This run uses the IHP SG13G2 PDK with a modified .lib file. The gates' delay, capacitance and power values were changed, so the results differ from those of the original IHP SG13G2. The other PDK files (.lef, .gds, wire RC) are unchanged.

## config.mk

```make
export PLATFORM = ihp-sg13g2
export DESIGN_NAME = sr_fifo_ctrl
export DESIGN_NICKNAME = d
export VERILOG_FILES = /design/src/rtl/sr_fifo_pkg.sv /design/src/rtl/sr_occ_cnt.sv /design/src/rtl/sr_fifo_ctrl.sv
export SDC_FILE = /design/constraint.sdc
export NUM_CORES = 1
export LEC_CHECK = 0
export ABC_CLOCK_PERIOD_IN_PS = 1850
export BUFFER_PORTS_ARGS = -buffer_cell sg13g2_buf_2
export CAP_MARGIN = 20
export CORE_AREA = 18 18 81 84
export CTS_BUF_LIST = sg13g2_buf_2
export CTS_CLUSTER_DIAMETER = 200
export DETAILED_ROUTE_END_ITERATION = 8
export DIE_AREA = 0 0 99 102
export LIB_FILES = /design/modified/sg13g2_stdcell_typ_1p20V_25C.lib
export SLEW_MARGIN = 20
export SYNTH_ARGS = -nofsm -noshare
export SYNTH_HDL_FRONTEND = slang
export SYNTH_SLANG_ARGS = --single-unit
export TNS_END_PERCENT = 20
```

## constraint.sdc

```tcl
create_clock -name clk -period 1.85 [get_ports clk]
set_input_delay 0.37 -clock clk [delete_from_list [all_inputs] [get_ports clk]]
set_output_delay 0.37 -clock clk [all_outputs]
set_load 0.01 [all_outputs]
```

## src/rtl/sr_fifo_pkg.sv

```systemverilog
// Shared types and helpers for the shift-register FIFO controller.
// Holds the per-cycle operation decode and the occupancy width function.
package sr_fifo_pkg;

    typedef enum logic [1:0] {
        OP_IDLE = 2'b00,
        OP_PUSH = 2'b10,
        OP_POP  = 2'b01,
        OP_BOTH = 2'b11
    } fifo_op_t;

    function automatic int pcw(input int depth);
        return $clog2(depth + 1);
    endfunction

endpackage

```

## src/rtl/sr_occ_cnt.sv

```systemverilog
// Occupancy counter for the shift-register FIFO.
// Tracks pc from accepted push/pop and derives the level flags.
module sr_occ_cnt
    import sr_fifo_pkg::*;
#(
    parameter int DEPTH = 8,
    parameter int PCW   = pcw(DEPTH)
) (
    input  logic           i_clk,
    input  logic           i_rst_n,
    input  logic           i_push_ok,
    input  logic           i_pop_ok,
    output logic [PCW-1:0] o_pc,
    output logic           o_full,
    output logic           o_empty,
    output logic           o_almost_full
);

    localparam logic [PCW-1:0] LP_FULL = PCW'(DEPTH);
    localparam logic [PCW-1:0] LP_AF   = PCW'(DEPTH - 1);

    logic [PCW-1:0] r_pc;
    logic [PCW-1:0] w_pc_nxt;
    fifo_op_t       w_op;

    assign w_op = fifo_op_t'({i_push_ok, i_pop_ok});

    // Saturating guards keep pc inside 0..DEPTH even if acceptance misbehaves.
    always_comb begin
        w_pc_nxt = r_pc;
        unique case (w_op)
            OP_PUSH: begin
                if (r_pc != LP_FULL)
                    w_pc_nxt = r_pc + PCW'(1);
            end
            OP_POP: begin
                if (r_pc != '0)
                    w_pc_nxt = r_pc - PCW'(1);
            end
            OP_IDLE: w_pc_nxt = r_pc;
            OP_BOTH: w_pc_nxt = r_pc;
        endcase
    end

    always_ff @(posedge i_clk or negedge i_rst_n) begin
        if (!i_rst_n)
            r_pc <= '0;
        else
            r_pc <= w_pc_nxt;
    end

    assign o_pc          = r_pc;
    assign o_full        = (r_pc == LP_FULL);
    assign o_empty       = (r_pc == '0);
    assign o_almost_full = (r_pc >= LP_AF);

endmodule

```

## src/rtl/sr_fifo_ctrl.sv

```systemverilog
// Shift-register FIFO stage: serial storage chain, registered read port,
// occupancy flags and sticky overflow/underflow reporting.
module sr_fifo_ctrl
    import sr_fifo_pkg::*;
#(
    parameter  int depth = 8,
    parameter  int bits  = 1,
    localparam int PCW   = pcw(depth)
) (
    input  logic            clk,
    input  logic            reset,
    input  logic            push,
    input  logic [bits-1:0] D_push,
    input  logic            pop,
    input  logic            clr_err,
    output logic [bits-1:0] D_pop,
    output logic            pop_valid,
    output logic [PCW-1:0]  pc,
    output logic            full,
    output logic            empty,
    output logic            almost_full,
    output logic            overflow,
    output logic            underflow
);

    localparam int IDXW = $clog2(depth);

    logic [bits-1:0] r_mem [depth];
    logic [bits-1:0] r_d_pop;
    logic            r_pop_valid;
    logic            r_overflow;
    logic            r_underflow;

    logic [PCW-1:0]  w_pc;
    logic            w_full;
    logic            w_empty;
    logic            w_almost_full;
    logic            w_push_ok;
    logic            w_pop_ok;
    logic            w_ovf_evt;
    logic            w_unf_evt;
    logic [IDXW-1:0] w_rd_idx;

    // A pop frees a slot in the same edge, so a full FIFO still takes a push.
    assign w_push_ok = push & (~w_full | pop);
    assign w_pop_ok  = pop & ~w_empty;
    assign w_ovf_evt = push & w_full & ~pop;
    assign w_unf_evt = pop & w_empty;

    assign w_rd_idx  = w_empty ? '0 : IDXW'(w_pc - PCW'(1));

    sr_occ_cnt #(
        .DEPTH (depth),
        .PCW   (PCW)
    ) u_occ (
        .i_clk         (clk),
        .i_rst_n       (reset),
        .i_push_ok     (w_push_ok),
        .i_pop_ok      (w_pop_ok),
        .o_pc          (w_pc),
        .o_full        (w_full),
        .o_empty       (w_empty),
        .o_almost_full (w_almost_full)
    );

    always_ff @(posedge clk or negedge reset) begin
        if (!reset) begin
            for (int i = 0; i < depth; i++)
                r_mem[i] <= '0;
        end else if (w_push_ok) begin
            r_mem[0] <= D_push;
            for (int i = 1; i < depth; i++)
                r_mem[i] <= r_mem[i-1];
        end
    end

    always_ff @(posedge clk or negedge reset) begin
        if (!reset) begin
            r_d_pop     <= '0;
            r_pop_valid <= 1'b0;
        end else begin
            r_pop_valid <= w_pop_ok;
            if (w_pop_ok)
                r_d_pop <= r_mem[w_rd_idx];
        end
    end

    // New error events take priority over a same-cycle clear.
    always_ff @(posedge clk or negedge reset) begin
        if (!reset) begin
            r_overflow  <= 1'b0;
            r_underflow <= 1'b0;
        end else begin
            if (w_ovf_evt)
                r_overflow <= 1'b1;
            else if (clr_err)
                r_overflow <= 1'b0;
            if (w_unf_evt)
                r_underflow <= 1'b1;
            else if (clr_err)
                r_underflow <= 1'b0;
        end
    end

    assign D_pop       = r_d_pop;
    assign pop_valid   = r_pop_valid;
    assign pc          = w_pc;
    assign full        = w_full;
    assign empty       = w_empty;
    assign almost_full = w_almost_full;
    assign overflow    = r_overflow;
    assign underflow   = r_underflow;

endmodule

```

## ihp-sg13g2_excerpts/config.mk

```make
# Excerpt of ihp-sg13g2/config.mk
# A value set with ?= is a default, which the design's own settings replace.
export DONT_USE_CELLS += \
sg13g2_lgcp_1 \
sg13g2_sighold \
sg13g2_slgcp_1 \
sg13g2_dfrbp_2
export IO_PLACER_V ?= Metal2
export IO_PLACER_H ?= Metal3
export CORE_MARGIN ?= 17.5
export PLACE_DENSITY ?= 0.65
export MIN_ROUTING_LAYER    ?= Metal2
export MAX_ROUTING_LAYER    ?= Metal5
```

## ihp-sg13g2_excerpts/tech.lef

```lef
# Excerpt of ihp-sg13g2/lef/sg13g2_tech.lef
LAYER Metal2
  TYPE ROUTING ;
  DIRECTION VERTICAL ;
  PITCH 0.48 ;
  WIDTH 0.20 ;
END Metal2
LAYER Metal3
  TYPE ROUTING ;
  DIRECTION HORIZONTAL ;
  PITCH 0.42 ;
  WIDTH 0.20 ;
END Metal3
LAYER Metal4
  TYPE ROUTING ;
  DIRECTION VERTICAL ;
  PITCH 0.48 ;
  WIDTH 0.20 ;
END Metal4
LAYER Metal5
  TYPE ROUTING ;
  DIRECTION HORIZONTAL ;
  PITCH 0.42 ;
  WIDTH 0.20 ;
END Metal5
# Excerpt of ihp-sg13g2/lef/sg13g2_stdcell.lef
SITE CoreSite
  CLASS CORE ;
  SIZE 0.48 BY 3.78 ;
END CoreSite
```

## ihp-sg13g2_excerpts/setRC.tcl

```tcl
# Excerpt of ihp-sg13g2/setRC.tcl
# Resistance in kohm and capacitance in pF, per um of wire. Final timing uses extracted values instead.
set_layer_rc -layer Metal2 -resistance 2.53519E-03 -capacitance 1.69121E-04
set_layer_rc -layer Metal3 -resistance 1.54329E-03 -capacitance 1.82832E-04
set_layer_rc -layer Metal4 -resistance 6.31424E-04 -capacitance 1.66454E-04
set_layer_rc -layer Metal5 -resistance 6.84051E-04 -capacitance 8.57431E-05
set_wire_rc -signal -resistance 2.07259E-03 -capacitance 1.73072E-04
set_wire_rc -clock -resistance 2.48603E-03 -capacitance 1.44812E-04
```

## ihp-sg13g2_excerpts/modified/cells.lib

```liberty
/* Modified .lib (not the original IHP SG13G2 values) */
/* Excerpt of the modified library that the flow read. It holds, for a selection of cell families,
   the type with the most instances after synthesis (run 1). Some cells of the worst setup path
   after layout (run 1) are included. Delay tables are given for some arcs of that path, cut to the
   rows and columns near its slews and loads. The other tables are samples, cut to their first index
   points. Other cells, attributes and tables are omitted. */
/* /design/modified/sg13g2_stdcell_typ_1p20V_25C.lib (modified) */
library (sg13g2_stdcell_typ_1p20V_25C) {
  delay_model : table_lookup;
  capacitive_load_unit (1,pf);
  leakage_power_unit : "1pW";
  time_unit : "1ns";
  voltage_unit : "1V";
  input_threshold_pct_fall : 50;
  input_threshold_pct_rise : 50;
  nom_voltage : 1.2;
  output_threshold_pct_fall : 50;
  output_threshold_pct_rise : 50;
  slew_lower_threshold_pct_fall : 20;
  slew_lower_threshold_pct_rise : 20;
  slew_upper_threshold_pct_fall : 80;
  slew_upper_threshold_pct_rise : 80;
  power_lut_template (POWER_7x7ds1) {
    variable_1 : input_transition_time;
    variable_2 : total_output_net_capacitance;
  }
  lu_table_template (TIMING_DELAY_7x7ds1) {
    variable_1 : input_net_transition;
    variable_2 : total_output_net_capacitance;
  }
  power_lut_template (passive_POWER_7x1ds1) {
    variable_1 : input_transition_time;
  }
  cell (sg13g2_a21oi_1) {
    area : 9.072;
    cell_leakage_power : 161.413;
    pin (Y) {
      direction : "output";
      function : "!((A1*A2)+B1)";
      max_capacitance : 0.3;
      timing () {
        related_pin : "A1";
        timing_sense : negative_unate;
        timing_type : combinational;
        cell_rise (TIMING_DELAY_7x7ds1) {
          index_1 ("0.0186, 0.0966");
          index_2 ("0.001, 0.0234, 0.039");
          values ( \
            "0.0342444, 0.130453, 0.196177", \
            "0.0530329, 0.154148, 0.220182" \
          );
        }
      }
    }
    pin (A1) {
      direction : "input";
      capacitance : 0.00385782;
    }
    pin (A2) {
      direction : "input";
      capacitance : 0.00390335;
    }
    pin (B1) {
      direction : "input";
      capacitance : 0.00368421;
    }
  }
  cell (sg13g2_and4_1) {
    area : 14.5152;
    cell_leakage_power : 227.863;
    pin (X) {
      direction : "output";
      function : "(A*B*C*D)";
      max_capacitance : 0.3;
      timing () {
        related_pin : "A";
        timing_sense : positive_unate;
        timing_type : combinational;
        cell_rise (TIMING_DELAY_7x7ds1) {
          index_1 ("0.0186, 0.0966");
          index_2 ("0.001, 0.0234");
          values ( \
            "0.128575, 0.222214", \
            "0.162562, 0.256977" \
          );
        }
      }
    }
    pin (A) {
      direction : "input";
      capacitance : 0.00274893;
    }
    pin (B) {
      direction : "input";
      capacitance : 0.00289512;
    }
    pin (C) {
      direction : "input";
      capacitance : 0.00288978;
    }
    pin (D) {
      direction : "input";
      capacitance : 0.00289901;
    }
  }
  cell (sg13g2_buf_1) {
    area : 7.2576;
    pin (X) {
      direction : "output";
      function : "A";
      max_capacitance : 0.3;
      timing () {
        related_pin : "A";
        timing_sense : positive_unate;
        timing_type : combinational;
        cell_fall (TIMING_DELAY_7x7ds1) {
          index_1 ("0.0186, 0.0966, 0.174");
          index_2 ("0.0234, 0.039, 0.0648");
          values ( \
            "0.114364, 0.15134, 0.212178", \
            "0.150664, 0.18771, 0.248597", \
            "0.173272, 0.210433, 0.271482" \
          );
        }
      }
    }
    pin (A) {
      direction : "input";
      capacitance : 0.00239919;
    }
  }
  cell (sg13g2_buf_2) {
    area : 9.072;
    pin (X) {
      direction : "output";
      function : "A";
      max_capacitance : 0.6;
      timing () {
        related_pin : "A";
        timing_sense : positive_unate;
        timing_type : combinational;
        cell_rise (TIMING_DELAY_7x7ds1) {
          index_1 ("0.0186, 0.0966");
          index_2 ("0.001, 0.0468, 0.078");
          values ( \
            "0.0594324, 0.133774, 0.180165", \
            "0.0991189, 0.174606, 0.220946" \
          );
        }
      }
    }
    pin (A) {
      direction : "input";
      capacitance : 0.00277642;
    }
  }
  cell (sg13g2_buf_8) {
    area : 23.5872;
    cell_leakage_power : 914.351;
    pin (X) {
      direction : "output";
      function : "A";
      max_capacitance : 2.4;
    }
    pin (A) {
      direction : "input";
      capacitance : 0.00907973;
    }
  }
  cell (sg13g2_dfrbpq_1) {
    area : 48.9888;
    cell_leakage_power : 1235.45;
    pin (Q) {
      direction : "output";
      function : "IQ";
      max_capacitance : 0.3;
      timing () {
        related_pin : "CLK";
        timing_sense : non_unate;
        timing_type : rising_edge;
        cell_fall (TIMING_DELAY_7x7ds1) {
          index_1 ("0.0186, 0.0966");
          index_2 ("0.001, 0.0234");
          values ( \
            "0.107999, 0.146383", \
            "0.134326, 0.172797" \
          );
        }
      }
    }
    pin (CLK) {
      direction : "input";
      capacitance : 0.00310204;
      internal_power () {
        rise_power (passive_POWER_7x1ds1) {
          index_1 ("0.0186, 0.0966, 0.174");
          values ( \
            "0.015576, 0.0150313, 0.0150685" \
          );
        }
      }
    }
    pin (D) {
      direction : "input";
      capacitance : 0.00158997;
    }
    pin (RESET_B) {
      direction : "input";
      capacitance : 0.00569706;
    }
    ff (IQ,IQN) {
      clear : "RESET_B'";
      clocked_on : "CLK";
      next_state : "D";
    }
  }
  cell (sg13g2_inv_1) {
    area : 5.4432;
    cell_leakage_power : 107.735;
    pin (Y) {
      direction : "output";
      function : "!(A)";
      max_capacitance : 0.3;
      timing () {
        related_pin : "A";
        timing_sense : negative_unate;
        timing_type : combinational;
        cell_rise (TIMING_DELAY_7x7ds1) {
          index_1 ("0.0186, 0.0966, 0.174");
          index_2 ("0.001, 0.0234, 0.039");
          values ( \
            "0.0199478, 0.08235, 0.124293", \
            "0.0386384, 0.123558, 0.167172", \
            "0.0479755, 0.156199, 0.2049" \
          );
        }
      }
    }
    pin (A) {
      direction : "input";
      capacitance : 0.00395708;
    }
  }
  cell (sg13g2_mux2_1) {
    area : 18.144;
    cell_leakage_power : 445.874;
    pin (X) {
      direction : "output";
      function : "(!S*A0)+(S*A1)";
      max_capacitance : 0.3;
      timing () {
        related_pin : "A0";
        timing_sense : positive_unate;
        timing_type : combinational;
        cell_rise (TIMING_DELAY_7x7ds1) {
          index_1 ("0.0186, 0.0966");
          index_2 ("0.001, 0.0234, 0.039");
          values ( \
            "0.0793178, 0.150218, 0.194784", \
            "0.114972, 0.186207, 0.23087" \
          );
        }
      }
      internal_power () {
        related_pin : "S";
        rise_power (POWER_7x7ds1) {
          index_1 ("0.0186, 0.0966, 0.174");
          index_2 ("0.001, 0.0234");
          values ( \
            "0.0155213, 0.0161721", \
            "0.0153651, 0.0159829", \
            "0.0153117, 0.0158085" \
          );
        }
      }
    }
    pin (A0) {
      direction : "input";
      capacitance : 0.0030308;
    }
    pin (A1) {
      direction : "input";
      capacitance : 0.00314422;
    }
    pin (S) {
      direction : "input";
      capacitance : 0.00550484;
    }
  }
  cell (sg13g2_nand2b_1) {
    area : 9.072;
    cell_leakage_power : 194.213;
    pin (Y) {
      direction : "output";
      function : "!(!A_N*B)";
      max_capacitance : 0.3;
      timing () {
        related_pin : "A_N";
        timing_sense : positive_unate;
        timing_type : combinational;
        cell_rise (TIMING_DELAY_7x7ds1) {
          index_1 ("0.0186, 0.0966");
          index_2 ("0.001, 0.0234, 0.039");
          values ( \
            "0.0427137, 0.0964017, 0.132089", \
            "0.0700617, 0.124218, 0.160058" \
          );
        }
      }
    }
    pin (A_N) {
      direction : "input";
      capacitance : 0.00221976;
    }
    pin (B) {
      direction : "input";
      capacitance : 0.00299512;
    }
  }
  cell (sg13g2_nor2_1) {
    area : 7.2576;
    cell_leakage_power : 151.75;
    pin (Y) {
      direction : "output";
      function : "!(A+B)";
      max_capacitance : 0.3;
      timing () {
        related_pin : "A";
        timing_sense : negative_unate;
        timing_type : combinational;
        cell_rise (TIMING_DELAY_7x7ds1) {
          index_1 ("0.0186, 0.0966");
          index_2 ("0.001, 0.0234, 0.039");
          values ( \
            "0.0327194, 0.134875, 0.204903", \
            "0.0511763, 0.159151, 0.229414" \
          );
        }
      }
    }
    pin (A) {
      direction : "input";
      capacitance : 0.00380085;
    }
    pin (B) {
      direction : "input";
      capacitance : 0.00364882;
    }
  }
  cell (sg13g2_o21ai_1) {
    area : 9.072;
    cell_leakage_power : 248.214;
    pin (Y) {
      direction : "output";
      function : "!((A1+A2)*B1)";
      max_capacitance : 0.3;
      timing () {
        related_pin : "A1";
        timing_sense : negative_unate;
        timing_type : combinational;
        cell_rise (TIMING_DELAY_7x7ds1) {
          index_1 ("0.0186, 0.0966");
          index_2 ("0.001, 0.0234");
          values ( \
            "0.0648363, 0.216918", \
            "0.0924879, 0.248351" \
          );
        }
      }
      internal_power () {
        related_pin : "B1";
        rise_power (POWER_7x7ds1) {
          index_1 ("0.0186, 0.0966, 0.174");
          index_2 ("0.001, 0.0234");
          values ( \
            "0.00189875, 0.00247455", \
            "0.0017268, 0.00220992", \
            "0.00189305, 0.00204774" \
          );
        }
      }
    }
    pin (A1) {
      direction : "input";
      capacitance : 0.0032704;
    }
    pin (A2) {
      direction : "input";
      capacitance : 0.00324038;
    }
    pin (B1) {
      direction : "input";
      capacitance : 0.00311334;
    }
  }
  cell (sg13g2_or2_1) {
    area : 9.072;
    cell_leakage_power : 171.194;
    pin (X) {
      direction : "output";
      function : "(A+B)";
      max_capacitance : 0.3;
      timing () {
        related_pin : "A";
        timing_sense : positive_unate;
        timing_type : combinational;
        cell_fall (TIMING_DELAY_7x7ds1) {
          index_1 ("0.0186, 0.0966, 0.174");
          index_2 ("0.001, 0.0234");
          values ( \
            "0.0992193, 0.168392", \
            "0.130634, 0.200687", \
            "0.152577, 0.22443" \
          );
        }
      }
    }
    pin (A) {
      direction : "input";
      capacitance : 0.00264156;
    }
    pin (B) {
      direction : "input";
      capacitance : 0.00245792;
    }
  }
  cell (sg13g2_xnor2_1) {
    area : 14.5152;
    cell_leakage_power : 340.842;
    pin (Y) {
      direction : "output";
      function : "!(A^B)";
      max_capacitance : 0.3;
      timing () {
        related_pin : "A";
        timing_sense : non_unate;
        timing_type : combinational;
        cell_rise (TIMING_DELAY_7x7ds1) {
          index_1 ("0.0186, 0.0966");
          index_2 ("0.001, 0.0234");
          values ( \
            "0.056028, 0.192007", \
            "0.0843959, 0.22514" \
          );
        }
      }
    }
    pin (A) {
      direction : "input";
      capacitance : 0.00697102;
    }
    pin (B) {
      direction : "input";
      capacitance : 0.0063095;
    }
  }
}
```

The following results are with the modified .lib, not the original.
---- After elaboration in Yosys (flattened, before gate mapping) ----
Index checks and enable logic that the tools add are counted.
word-level totals
  register bits ........................... 16
  input port bits ......................... 6
  output and inout bits ................... 11
  logic and storage cells ................. 52
operators by class
  add/subtract/negate cells ............... 2
  $lt $le $gt $ge ......................... 2
  equal/unequal tests ..................... 7
  mux-type cells .......................... 10
  bitwise gates (word level) .............. 11
  reduce and logical (&&, ||, !) cells .... 7
operators with widths
  operator             count
  $mux 4               2
  $pmux 4 s2           1
  $and 1x1->1          5
  $mux 1               5
  $add 4x1->4 const B  1
  $eq 2x2->1 const B   2
  $eq 4x4->1 const B   1
  $ge 4x3->1 const B   1
  $ge 4x4->1 const B   1
  $logic_not 4->1      1
  $ne 2x1->1 const B   2
  $ne 4x4->1 const B   1
  $not 1->1            4
  $not 3->4            1
  $reduce_bool 2->1    2
  $reduce_bool 4->1    1
  $sub 4x1->4 const B  1
  $bmux 1 s3           1
  $mux 3               1
  $reduce_and 3->1     1
  $eq 2x1->1 const B   1
  $logic_not 2->1      1
  $reduce_or 2->1      1
  $or 1x1->1           1

---- Logic depth before layout (Yosys ltp) ----
Gate-level depths: netlist (run 1).
  depth in word-level cells ............... 8
  gate-level depth with buffers ........... 6
  mapped depth without buffers ............ 5

---- Hierarchy ----
From an unflattened synthesis (run 1), not the netlist that was laid out.
unflattened totals
  cells, all modules ...................... 73
  area, all modules ....................... 1533.1 um2
modules (own cells, without submodules)
  module        instances  cells each  area an instance (um2)  sequential area each (um2)
  sr_fifo_ctrl  1          37          948.9                   587.9
  sr_occ_cnt    1          36          584.2                   196.0

---- Least setup slack after synthesis (run 1) ----
OpenSTA, ideal clock, no wires.
  path type ............................... register to output
  start ................................... reg u_occ.r_pc[0], in the netlist u_occ.o_pc[0]
  end ..................................... out full
  arrival time ............................ 0.565 ns
  required time ........................... 1.480 ns
  setup slack ............................. 0.915 ns
  cell stages (with the launch flop) ...... 5
  buffers on the path ..................... 1
  cell sequence ........................... dfrbpq_1 > buf_8 > or2_1 > or2_1 > inv_1
on the way
  word-level cells in the longest chain between the ends .. 1
ends and longest elaborated chain
  item                    RTL line            text
  start, declared         sr_occ_cnt.sv:22    logic [PCW-1:0] r_pc;
  start signal, assigned  sr_occ_cnt.sv:49    r_pc <= w_pc_nxt;
  $eq 4x4->1              sr_occ_cnt.sv:53    assign o_full = (r_pc == LP_FULL);
  end, declared           sr_fifo_ctrl.sv:19  output logic full,
Every way passes these cells.

---- Worst setup path in the final report (run 1) ----
Ends and elaborated chain as after synthesis.

---- Use of the excerpt's cells after synthesis (run 1) ----
cells by type
  cell                           count  area (um2)
  dfrbpq_1                       16     783.8
  mux2_1                         9      163.3
  inv_1                          9      49.0
  o21ai_1                        6      54.4
  a21oi_1                        5      45.4
  nor2_1                         5      36.3
  nand2b_1                       4      36.3
  or2_1                          3      27.2
  buf_8                          2      47.2
  and4_1                         1      14.5
  xnor2_1                        1      14.5
  buf_1                          1      7.3
  types not in the excerpt (12)  26     299.3
  all cells                      88     1578.5

---- Slew, load and delay along the final worst setup path (run 1) ----
With extracted wires. A load is pins plus wire; the timer also models wire resistance, so a delay can differ from the table's value at that load.
start of the path
  path type ............................... register to output
  clock arrival at the launching flip-flop .. 0.1948 ns
arcs
  cell      pins      edges         input wire delay (ns)  input slew (ns)  fanout  output load (pF)  arc delay (ns)  output arrival (ns)
  dfrbpq_1  CLK -> Q  rise -> fall  0.0000                 0.0560           4       0.0171            0.1482          0.3431
  buf_1     A -> X    fall -> fall  0.0000                 0.0423           7       0.0318            0.1452          0.4884
  or2_1     A -> X    fall -> fall  0.0002                 0.1104           3       0.0171            0.1851          0.6737
  or2_1     A -> X    fall -> fall  0.0002                 0.0748           3       0.0127            0.1584          0.8323
  inv_1     A -> Y    fall -> rise  0.0000                 0.0611           1       0.0034            0.0383          0.8706
  buf_2     A -> X    rise -> rise  0.0000                 0.0293           1       0.0125            0.0835          0.9542
at the end point
  arrival time ............................ 0.9543 ns
  required time ........................... 1.4800 ns
  setup slack ............................. 0.5257 ns

The following results are with the modified .lib, not the original.
==> reports/metrics.yaml, run 1 <==
cts_tree: "done"
grt_util_all_layers_pct: 3.942
clock.fmax_mhz: 755.1
reg2reg_setup_slack_ns: 0.77
drive_gt1_share_pct: 20.72
core_um2: 4010
post_cts.resized_instances: 0
synth.net_count: 94
yosys_warnings: 1
floorplan.die_area_um2: 10100
ys_ff_latch: 16
drv.max_cap_violation_count: 0
design_power_total_mw: 1.497
die-width_um: 99
hold_viol_final: 0
cts_made_buffers: 5
post-synth-top-area-cell: "dfrbpq_1"
start_util_pct: 39.37
drt-wirelength-per-cell_um: 23.57
worst_ep_required_time_ns: 1.48
layout-area-overhead-vs-synth_pct: 10.46
well_tap_count: 0
startpoint_of_the_tightest_hold_check_path: "overflow$_DFFE_PN0P_"
worst-setup-path-type: "flop to output pin"
power.static_leakage_nw: 278.5
pre_cts_slack_ns: 0.7492
placedCellCount: 106
netlist_instances: 88
hold_path_depth: 1
antenna_cells: 0
detailroute.via_count: 695
antenna_found_initial: 0
clock_latency_ns: 0.19
max_slew_margin_pct: 88.88
postRouteWirelength_um: 2616
die-height_um: 102
hold-worst-slack_ns: 0.2312
final_period_minus_worst_setup_slack_ns: 1.324
synth_seq_area_share_pct: 49.66
pwr_density_cell_nw_per_um2: 858.3
postLayoutCellArea_um2: 1744
clock-skew-final_ns: 0.007822
fin_nets: 119
avgSynthCellArea_um2: 17.94
clockBufferDepth: 2
dpl-instance-area_um2: 1698
sum_of_negative_setup_slack_ns: 0
grt_first_pass_wirelength_um: 4190
cts_post_setup_buffers_inserted: 0
timing.critical_path.arrival_ns: 0.95
detail_route.drc_violations: 0
drt-pass1-iter-count: 4
rr_startpoint: "u_occ.o_pc[0]$_DFFE_PN0P_"
htree_num_levels: 2
post-route-period-util_pct: 71.59
routabilityCongestion: 0.4675
gr-total-overflow: 0
finalSetupViolCount: 0
hold_class: "flop to flop"
post_synth_main_area_contributors: "dfrbpq_1 50%, mux2_1 10%, a221oi_1 3.7%"
viasPerCell: 6.261
finish.utilization_pct: 43.48
drtAntennaViolNets: 0
grt_pass1_vias: 687
critical_path.endpoint_type: "output pin"
crit_path_start_kind: "flop"
ir_drop_v: 0.004555
reg2reg_depth: 5
cts-hold-fix-buffers: 0
port-buffer-count: 16
synth.lib_cells_used.distinct: 24
detailed_place_hpwl_um: 2106
grt_setup_unrepaired: "false"
setup_slack_ns: 0.5257
worst_pin_slew_ns: 0.2789
synth_top_area_share_pct: 49.66
drv_slew: 0
fanout_violations: 0
syn_area_um2: 1579
cp_max_fo: 7
stdcell_count: 111
tritoncts_sink_count: 16
floorplan.rows: 17
run_status: "finished, final reports clean"
cts.reportedPaths.clkPinSlew_ns: 0.06
drt_first_iter_violations: 63
maximum_number_of_pins_on_one_net_before_global_route_repair: 9
worstSetupStartpoint: "u_occ.o_pc[0]$_DFFE_PN0P_"
ioPinCount: 17
hold_path_end: "overflow$_DFFE_PN0P_"
timing.rr.end: "r_mem[0]$_DFFE_PN0P_"
cts_root_buffer_type: "buf_2"
-- power by group --
part           switching, mW  total (mW)  internal [mW]
Combinational          0.188       0.422          0.234
Sequential            0.0676       0.920          0.853
Clock                 0.0722       0.155         0.0821
-- critical path, stage by stage, from the launching register on --
cell      delay, ns
dfrbpq_1       0.15
buf_1          0.15
or2_1          0.19
or2_1          0.16
inv_1          0.04
buf_2          0.08
-- sequential cells by signal, indices dropped and copies added, names as in the netlist --
| register | flops |
|---|---|
| r_mem | 8 |
| pop_valid | 1 |
| u_occ.o_pc | 4 |
| overflow | 1 |
| D_pop | 1 |
| underflow | 1 |
-- cell usage after synthesis, drive strengths merged --
cell	n
dfrbpq	16
inv	9
mux2	9
o21ai	6
a21oi	5
nor2	5
nor3	5
a221oi	4
buf	4
nand2b	4
nand3	3
nand3b	3
nor2b	3
or2	3
a21o	2
nand2	2
a22oi	1
and2	1
and4	1
nor4	1
xnor2	1
-- how the worst max path moves through the flow --
| stage | cells past startpoint | to | slack, ns |
|---|---|---|---|
| 2_1_floorplan | 4 | full | 0.92 |
| 3_3_place_gp | 4 | r_mem[0]$_DFFE_PN0P_ | 0.78 |
| 3_5_place_dp | 5 | full | 0.75 |
| 4_1_cts | 5 | full | 0.52 |
| 5_1_grt | 5 | full | 0.43 |
| 6_report | 5 | full | 0.53 |
-- cells in the final DEF (no fill, tap or decap), types with 2 or more instances in the layout --
cell,n
a21o_1,2
or2_1,3
nand3_1,3
nor3_1,4
nand2_1,2
buf_2,21
nor2b_1,3
inv_1,9
dfrbpq_1,16
a221oi_1,4
a21oi_1,5
nand3b_1,3
nand2b_1,4
buf_1,6
o21ai_1,6
mux2_1,9
nor2_1,5
-- cell families (layout without fill, tap and decap cells) --
kind of cell / Yosys count / count (layout) / synth area share, %
xor gates and xnor gates: 1 / 1 / 0.9196
muxes: 9 / 9 / 10.35
and+or+nand+nor: 31 / 31 / 19.31
buffers and inverters: 13 / 36 / 7.471
DFF: 16 / 16 / 49.66
AOI/OAI and AO/OA: 18 / 18 / 12.30
-- layer usage --
layer	vias to the layer above	part of all wire (%)	global-route usage [%]	routed length (um)
Metal1	365	-	-	-
Metal2	309	53	10.06	1386
Metal3	21	44	6.094	1155
Metal4	0	2.8	0	74
Metal5	-	0	0	0
-- cell type report --
class,instances,area [um^2]
Multi-Input combinational cell,59,676.8
Fill cell,253,2266
Timing Repair Buffer,22,188.7
Inverter,9,48.99
Sequential cell,16,783.8
Clock buffer,5,45.36
No activity file was read; power rests on OpenSTA's default activity.
==> inputs of run 2 (changes only) <==
ABC_CLOCK_PERIOD_IN_PS = 1200   (was 1850)
clock period = 1.2 ns   (was 1.85 ns; I/O delays follow)
The following results are with the modified .lib, not the original.
==> run 2 against run 1 <==
Compared with the run above:
- sequential share of layout area about the same
- worst hold slack lost 0.0088 ns
- first-iteration DRC count down 25%
- clock power grew 64%
- total power rose by 55%
- critical path type unchanged
- highest routed layer unchanged
==> reports/metrics.yaml, run 2 (synthesized netlist as in run 1, its figures left out) <==
ir_drop_v: 0.008187  # +80%
post-route-period-util_pct: 92.41
port-buffer-count: 16  # unchanged
drt-wirelength-per-cell_um: 24.05  # +2.0%
cts_tree: "done"
clock_latency_ns: 0.21  # +0.02 ns
slowest_stage: "dfrbpq_1"
worst-setup-path-type: "flop to output pin"
crit_path_start_kind: "flop"
drv_slew: 0  # unchanged
detailroute.via_count: 694  # -0.14%
die-height_um: 102  # unchanged
core_um2: 4010  # unchanged
clock-skew-final_ns: 0.01111  # +0.003287 ns
grt_first_pass_wirelength_um: 4204  # +0.33%
timing.critical_path.arrival_ns: 0.87  # -0.08 ns
critical_path.max_stage_delay_ns: 0.19  # about the same
detail_route.drc_violations: 0  # unchanged
die-width_um: 99  # unchanged
groute.layer.metal3.usage_pct: 6.503  # +0.41 points
drt-pass1-iter-count: 4  # unchanged
start_util_pct: 39.37  # unchanged
antenna_cells: 0  # unchanged
stdcell_count: 111  # unchanged
grt_pass1_vias: 735  # +7.0%
detailed_place_hpwl_um: 2096  # -0.46%
crit_path_frequent_cell: "buf_2"
critical_path.cell_chain: "buf_1 > buf_2 > a21o_1 > buf_2"
viasPerCell: 6.252  # -0.14%
grt.metal4_usage_pct: 0  # unchanged
pwr_density_cell_nw_per_um2: 1328  # +55%
floorplan.rows: 17  # unchanged
fin_nets: 119  # unchanged
globalRoute.busiestLayer: "Metal2"
power.static_leakage_nw: 274.9  # -1.3%
cts.reportedPaths.clkPinSlew_ns: 0.06  # about the same
largest_reg_flops: 8  # unchanged
ioPinCount: 17  # unchanged
sum_of_negative_setup_slack_ns: 0  # unchanged
max_slew_margin_pct: 89.31  # +0.43 points
globalRoutemetal2Util_pct: 9.262  # -0.80 points
hold_viol_final: 0  # unchanged
postRouteWirelength_um: 2669  # +2.0%
critical_path.endpoint_type: "output pin"
clockBufferDepth: 2  # unchanged
final_period_minus_worst_setup_slack_ns: 1.109
drt_first_iter_violations: 47  # -25%
registers.top_by_ff_count: "r_mem"
worst_pin_slew_ns: 0.2681  # -0.01072 ns
tritoncts_sink_count: 16  # unchanged
grt_setup_unrepaired: "false"
placedCellCount: 106  # unchanged
most-common-layout-cells: "22 x buf_2, 16 x dfrbpq_1, 9 x inv_1, 9 x mux2_1, 6 x o21ai_1"
fanout_violations: 0  # unchanged
finalSetupViolCount: 0  # unchanged
cp_max_fo: 8  # +1
layout-area-overhead-vs-synth_pct: 10.57
cts_post_setup_buffers_inserted: 0  # unchanged
drive_gt1_share_pct: 21.62  # +0.90 points
gr-total-overflow: 0  # unchanged
clock.fmax_mhz: 901.8
floorplan.die_area_um2: 10100  # unchanged
hold_class: "primary input to flop"
routabilityCongestion: 0.4659  # -0.34%
cts_made_buffers: 5  # unchanged
final_common_cell: "buf_2"
fillers: 261  # +3.2%
antenna_found_initial: 0  # unchanged
grt_util_all_layers_pct: 3.880  # -0.063 points
drv.max_cap_violation_count: 0  # unchanged
drtAntennaViolNets: 0  # unchanged
cts_root_buffer_type: "buf_2"
run_status: "finished, final reports clean"
well_tap_count: 0  # unchanged
maximum_number_of_pins_on_one_net_before_global_route_repair: 9  # unchanged
worst_ep_required_time_ns: 0.96  # -0.52 ns
htree_num_levels: 2  # unchanged
run 2: final timing paths:
path                                      startpoint                         to  slack, ns  cells past startpoint
min reg2reg                     overflow$_DFFE_PN0P_       overflow$_DFFE_PN0P_       0.23                      1
max reg2reg                u_occ.o_pc[0]$_DFFE_PN0P_  u_occ.o_pc[0]$_DFFE_PN0P_       0.29                      5
max                        u_occ.o_pc[0]$_DFFE_PN0P_                almost_full       0.09                      4
min in group asynchronous                      reset  u_occ.o_pc[1]$_DFFE_PN0P_       0.42                      2
min                                           D_push       r_mem[7]$_DFFE_PN0P_       0.22                      2
max in group asynchronous                      reset       r_mem[7]$_DFFE_PN0P_       0.73                      2
run 2: final cells by class:
type	instances	area [um^2]	area share, %
multi-input combinational	59	676.8	38.77
timing repair buffer	22	190.5	10.91
clock buffer	5	45.36	2.599
sequential	16	783.8	44.91
inverter	9	48.99	2.807
run 2: per-layer routing:
layer	wire (um)	up-vias
Metal3	1242	6
Metal5	0	-
Metal4	12	0
Metal1	-	366
Metal2	1414	322
run 2: metrics by stage:
step,hold WS [ns],instance area (um^2),power [mW],setup WS [ns],utilization (%)
6_report,0.2224,1745,2.317,0.09106,43.53
5_1_grt,0.2043,1745,2.428,0.007212,43.53
4_1_cts,0.2197,1744,2.326,0.05164,43.48
3_5_place_dp,0.2223,1698,2.082,0.2727,42.35
3_3_place_gp,0.2176,1698,2.074,0.2847,42.35
2_1_floorplan,0.2232,1579,1.908,0.3624,-
run 2: critical path: cells and delay by family (launching register included):
| kind | cells | cell delay, ns |
|---|---|---|
| AO/OA/AOI/OAI | 1 | 0.08 |
| buffers and inverters | 3 | 0.40 |
| flip-flops | 1 | 0.19 |
run 2: where the power goes:
part | switching, mW | internal, mW
registers | 0.112 | 1.31
logic | 0.275 | 0.364
clock network | 0.127 | 0.127
run 2: what timing repair did:
item / in CTS / in global routing
gates resized for setup: 0 / 1
setup endpoints to repair: 0 / 2
hold buffers: 0 / 0
==> inputs of run 3 (changes only) <==
ABC_CLOCK_PERIOD_IN_PS = 1000   (was 1200)
RECOVER_POWER = 100   (was not set)
clock period = 1 ns   (was 1.2 ns; I/O delays follow)
The following results are with the modified .lib, not the original.
==> run 3 against run 2 <==
Compared with the run above:
- core utilization up 2.1 points
- worst setup slack worse by 0.066 ns
- sequential power up 20%
==> reports/metrics.yaml, run 3 (synthesized netlist as in run 1, its figures left out) <==
dr_wl_metal3_um: 1201  # -3.3%
detail_route.drc_violations: 0  # unchanged
clock_latency_ns: 0.20  # about the same
wl_metal4_um: 35  # +190%
port-buffer-count: 16  # unchanged
rr_startpoint: "u_occ.o_pc[1]$_DFFE_PN0P_"
drt-pass1-iter-count: 4  # unchanged
cts_made_buffers: 5  # unchanged
pre_cts_slack_ns: 0.1145  # -0.1582 ns
dpl-instance-area_um2: 1724  # +1.5%
run_status: "finished, final reports clean"
setup_slack_ns: 0.02555  # -0.06551 ns
finalSetupViolCount: 0  # unchanged
cts.reportedPaths.clkPinSlew_ns: 0.06  # about the same
maximum_number_of_pins_on_one_net_before_global_route_repair: 9  # unchanged
grt_util_all_layers_pct: 4.203  # +0.32 points
drive_gt1_share_pct: 23.53  # +1.9 points
wl_metal2_um: 1511  # +6.9%
die-height_um: 102  # unchanged
detailed_place_hpwl_um: 2140  # +2.1%
registers.top_by_ff_count: "r_mem"
crit_path_start_kind: "flop"
drtAntennaViolNets: 0  # unchanged
antenna_found_initial: 0  # unchanged
worst_pin_slew_ns: 0.2592  # -0.008924 ns
tritoncts_sink_count: 16  # unchanged
cts_tree: "done"
core_um2: 4010  # unchanged
drt_first_iter_violations: 41  # -13%
design_power_total_mw: 2.914  # +26%
power.static_leakage_nw: 271.3  # -1.3%
worst-setup-path-type: "flop to output pin"
clock-skew-final_ns: 0.006406  # -0.004703 ns
clockBufferDepth: 2  # unchanged
timing.critical_path.arrival_ns: 0.77  # -0.10 ns
fanout_violations: 0  # unchanged
ir_drop_v: 0.006717  # -18%
die-width_um: 99  # unchanged
grt_setup_unrepaired: "true"
gr-total-overflow: 0  # unchanged
layout-area-overhead-vs-synth_pct: 15.98
routabilityCongestion: 0.4658  # about the same
maxUsedRoutingLayer: "Metal4"
drv_slew: 0  # unchanged
viasPerCell: 6.067  # -3.0%
fin_nets: 127  # +6.7%
hold_viol_final: 0  # unchanged
postRouteWirelength_um: 2748  # +3.0%
startpoint_of_the_tightest_hold_check_path: "D_push"
most-common-layout-cells: "20 x buf_2, 14 x buf_1, 13 x dfrbpq_1, 9 x inv_1, 9 x mux2_1"
well_tap_count: 0  # unchanged
pwr_density_cell_nw_per_um2: 1592  # +20%
ioPinCount: 17  # unchanged
htree_num_levels: 2  # unchanged
max_slew_margin_pct: 89.66  # +0.36 points
grt_pass1_vias: 760  # +3.4%
worstSetupStartpoint: "u_occ.o_pc[1]$_DFFE_PN0P_"
largest_reg_flops: 8  # unchanged
sum_of_negative_setup_slack_ns: 0  # unchanged
start_util_pct: 39.37  # unchanged
clock.fmax_mhz: 1026
hold_class: "primary input to flop"
hold-worst-slack_ns: 0.1835  # -0.03894 ns
drv.max_cap_violation_count: 0  # unchanged
post-route-period-util_pct: 97.44
grt_first_pass_wirelength_um: 4557  # +8.4%
floorplan.rows: 17  # unchanged
cts_root_buffer_type: "buf_2"
postLayoutCellArea_um2: 1831  # +4.9%
worst_ep_required_time_ns: 0.80  # -0.16 ns
critical_path.endpoint_type: "output pin"
cp_max_fo: 7  # -1
final_period_minus_worst_setup_slack_ns: 0.9744
floorplan.die_area_um2: 10100  # unchanged
final_common_cell: "buf_2"
drt-wirelength-per-cell_um: 23.09  # -4.0%
detailroute.via_count: 722  # +4.0%
antenna_cells: 0  # unchanged
## run 3: changes by cell type in the layout (fill, tap and decap cells not counted)
cell	change
nor2_1	-1
nand2b_2	+1
nand2b_1	-1
dfrbpq_2	+3
buf_1	+9
nor2_2	+1
buf_2	-2
dfrbpq_1	-3
buf_8	+1
## run 3: worst max-delay path, stage by stage, from the launching register on
cell	delay, ns
dfrbpq_2	0.15
or2_1	0.16
or2_1	0.15
inv_1	0.04
buf_2	0.08
## run 3: metrics by stage
stage | instances | util (%)
4_1_cts | 116 | 45.07
3_5_place_dp | 109 | 42.99
3_3_place_gp | 109 | 42.99
5_1_grt | 119 | 45.66
6_report | 119 | 45.66
2_1_floorplan | 88 | -
## run 3: path summary, 6_finish.rpt
kind,to,slack [ns],depth (start not counted)
max,full,0.03,4
min,r_mem[7]$_DFFE_PN0P_,0.18,2
max reg2reg,u_occ.o_pc[0]$_DFFE_PN0P_,0.10,6
min reg2reg,overflow$_DFFE_PN0P_,0.23,1
max in group asynchronous,underflow$_DFFE_PN0P_,0.58,2
min in group asynchronous,u_occ.o_pc[1]$_DFFE_PN0P_,0.39,2
## run 3: power breakdown
part	internal, mW	switching, mW
clock network	0.152	0.144
registers	1.59	0.121
logic	0.531	0.376
total	2.27	0.640
## run 3: final cells by class
class	instances	area (um^2)
Fill cell	248	2179
Sequential cell	16	789.3
Multi-Input combinational cell	59	685.8
Timing Repair Buffer	30	261.3
Inverter	9	48.99
Clock buffer	5	45.36
## run 3: layer usage
layer | up-vias | global-route usage [%]
Metal1 | 383 | -
Metal2 | 331 | 10.81
Metal3 | 8 | 6.429
Metal4 | 0 | 0
Metal5 | - | 0
## run 3: timing repair
item	4_1_cts	5_1_grt
endpoints found under the hold margin	0	0
resized for setup	6	3
hold buffers	0	0
setup buffers	2	3
endpoints found under the setup margin	3	3
pin swaps	2	2
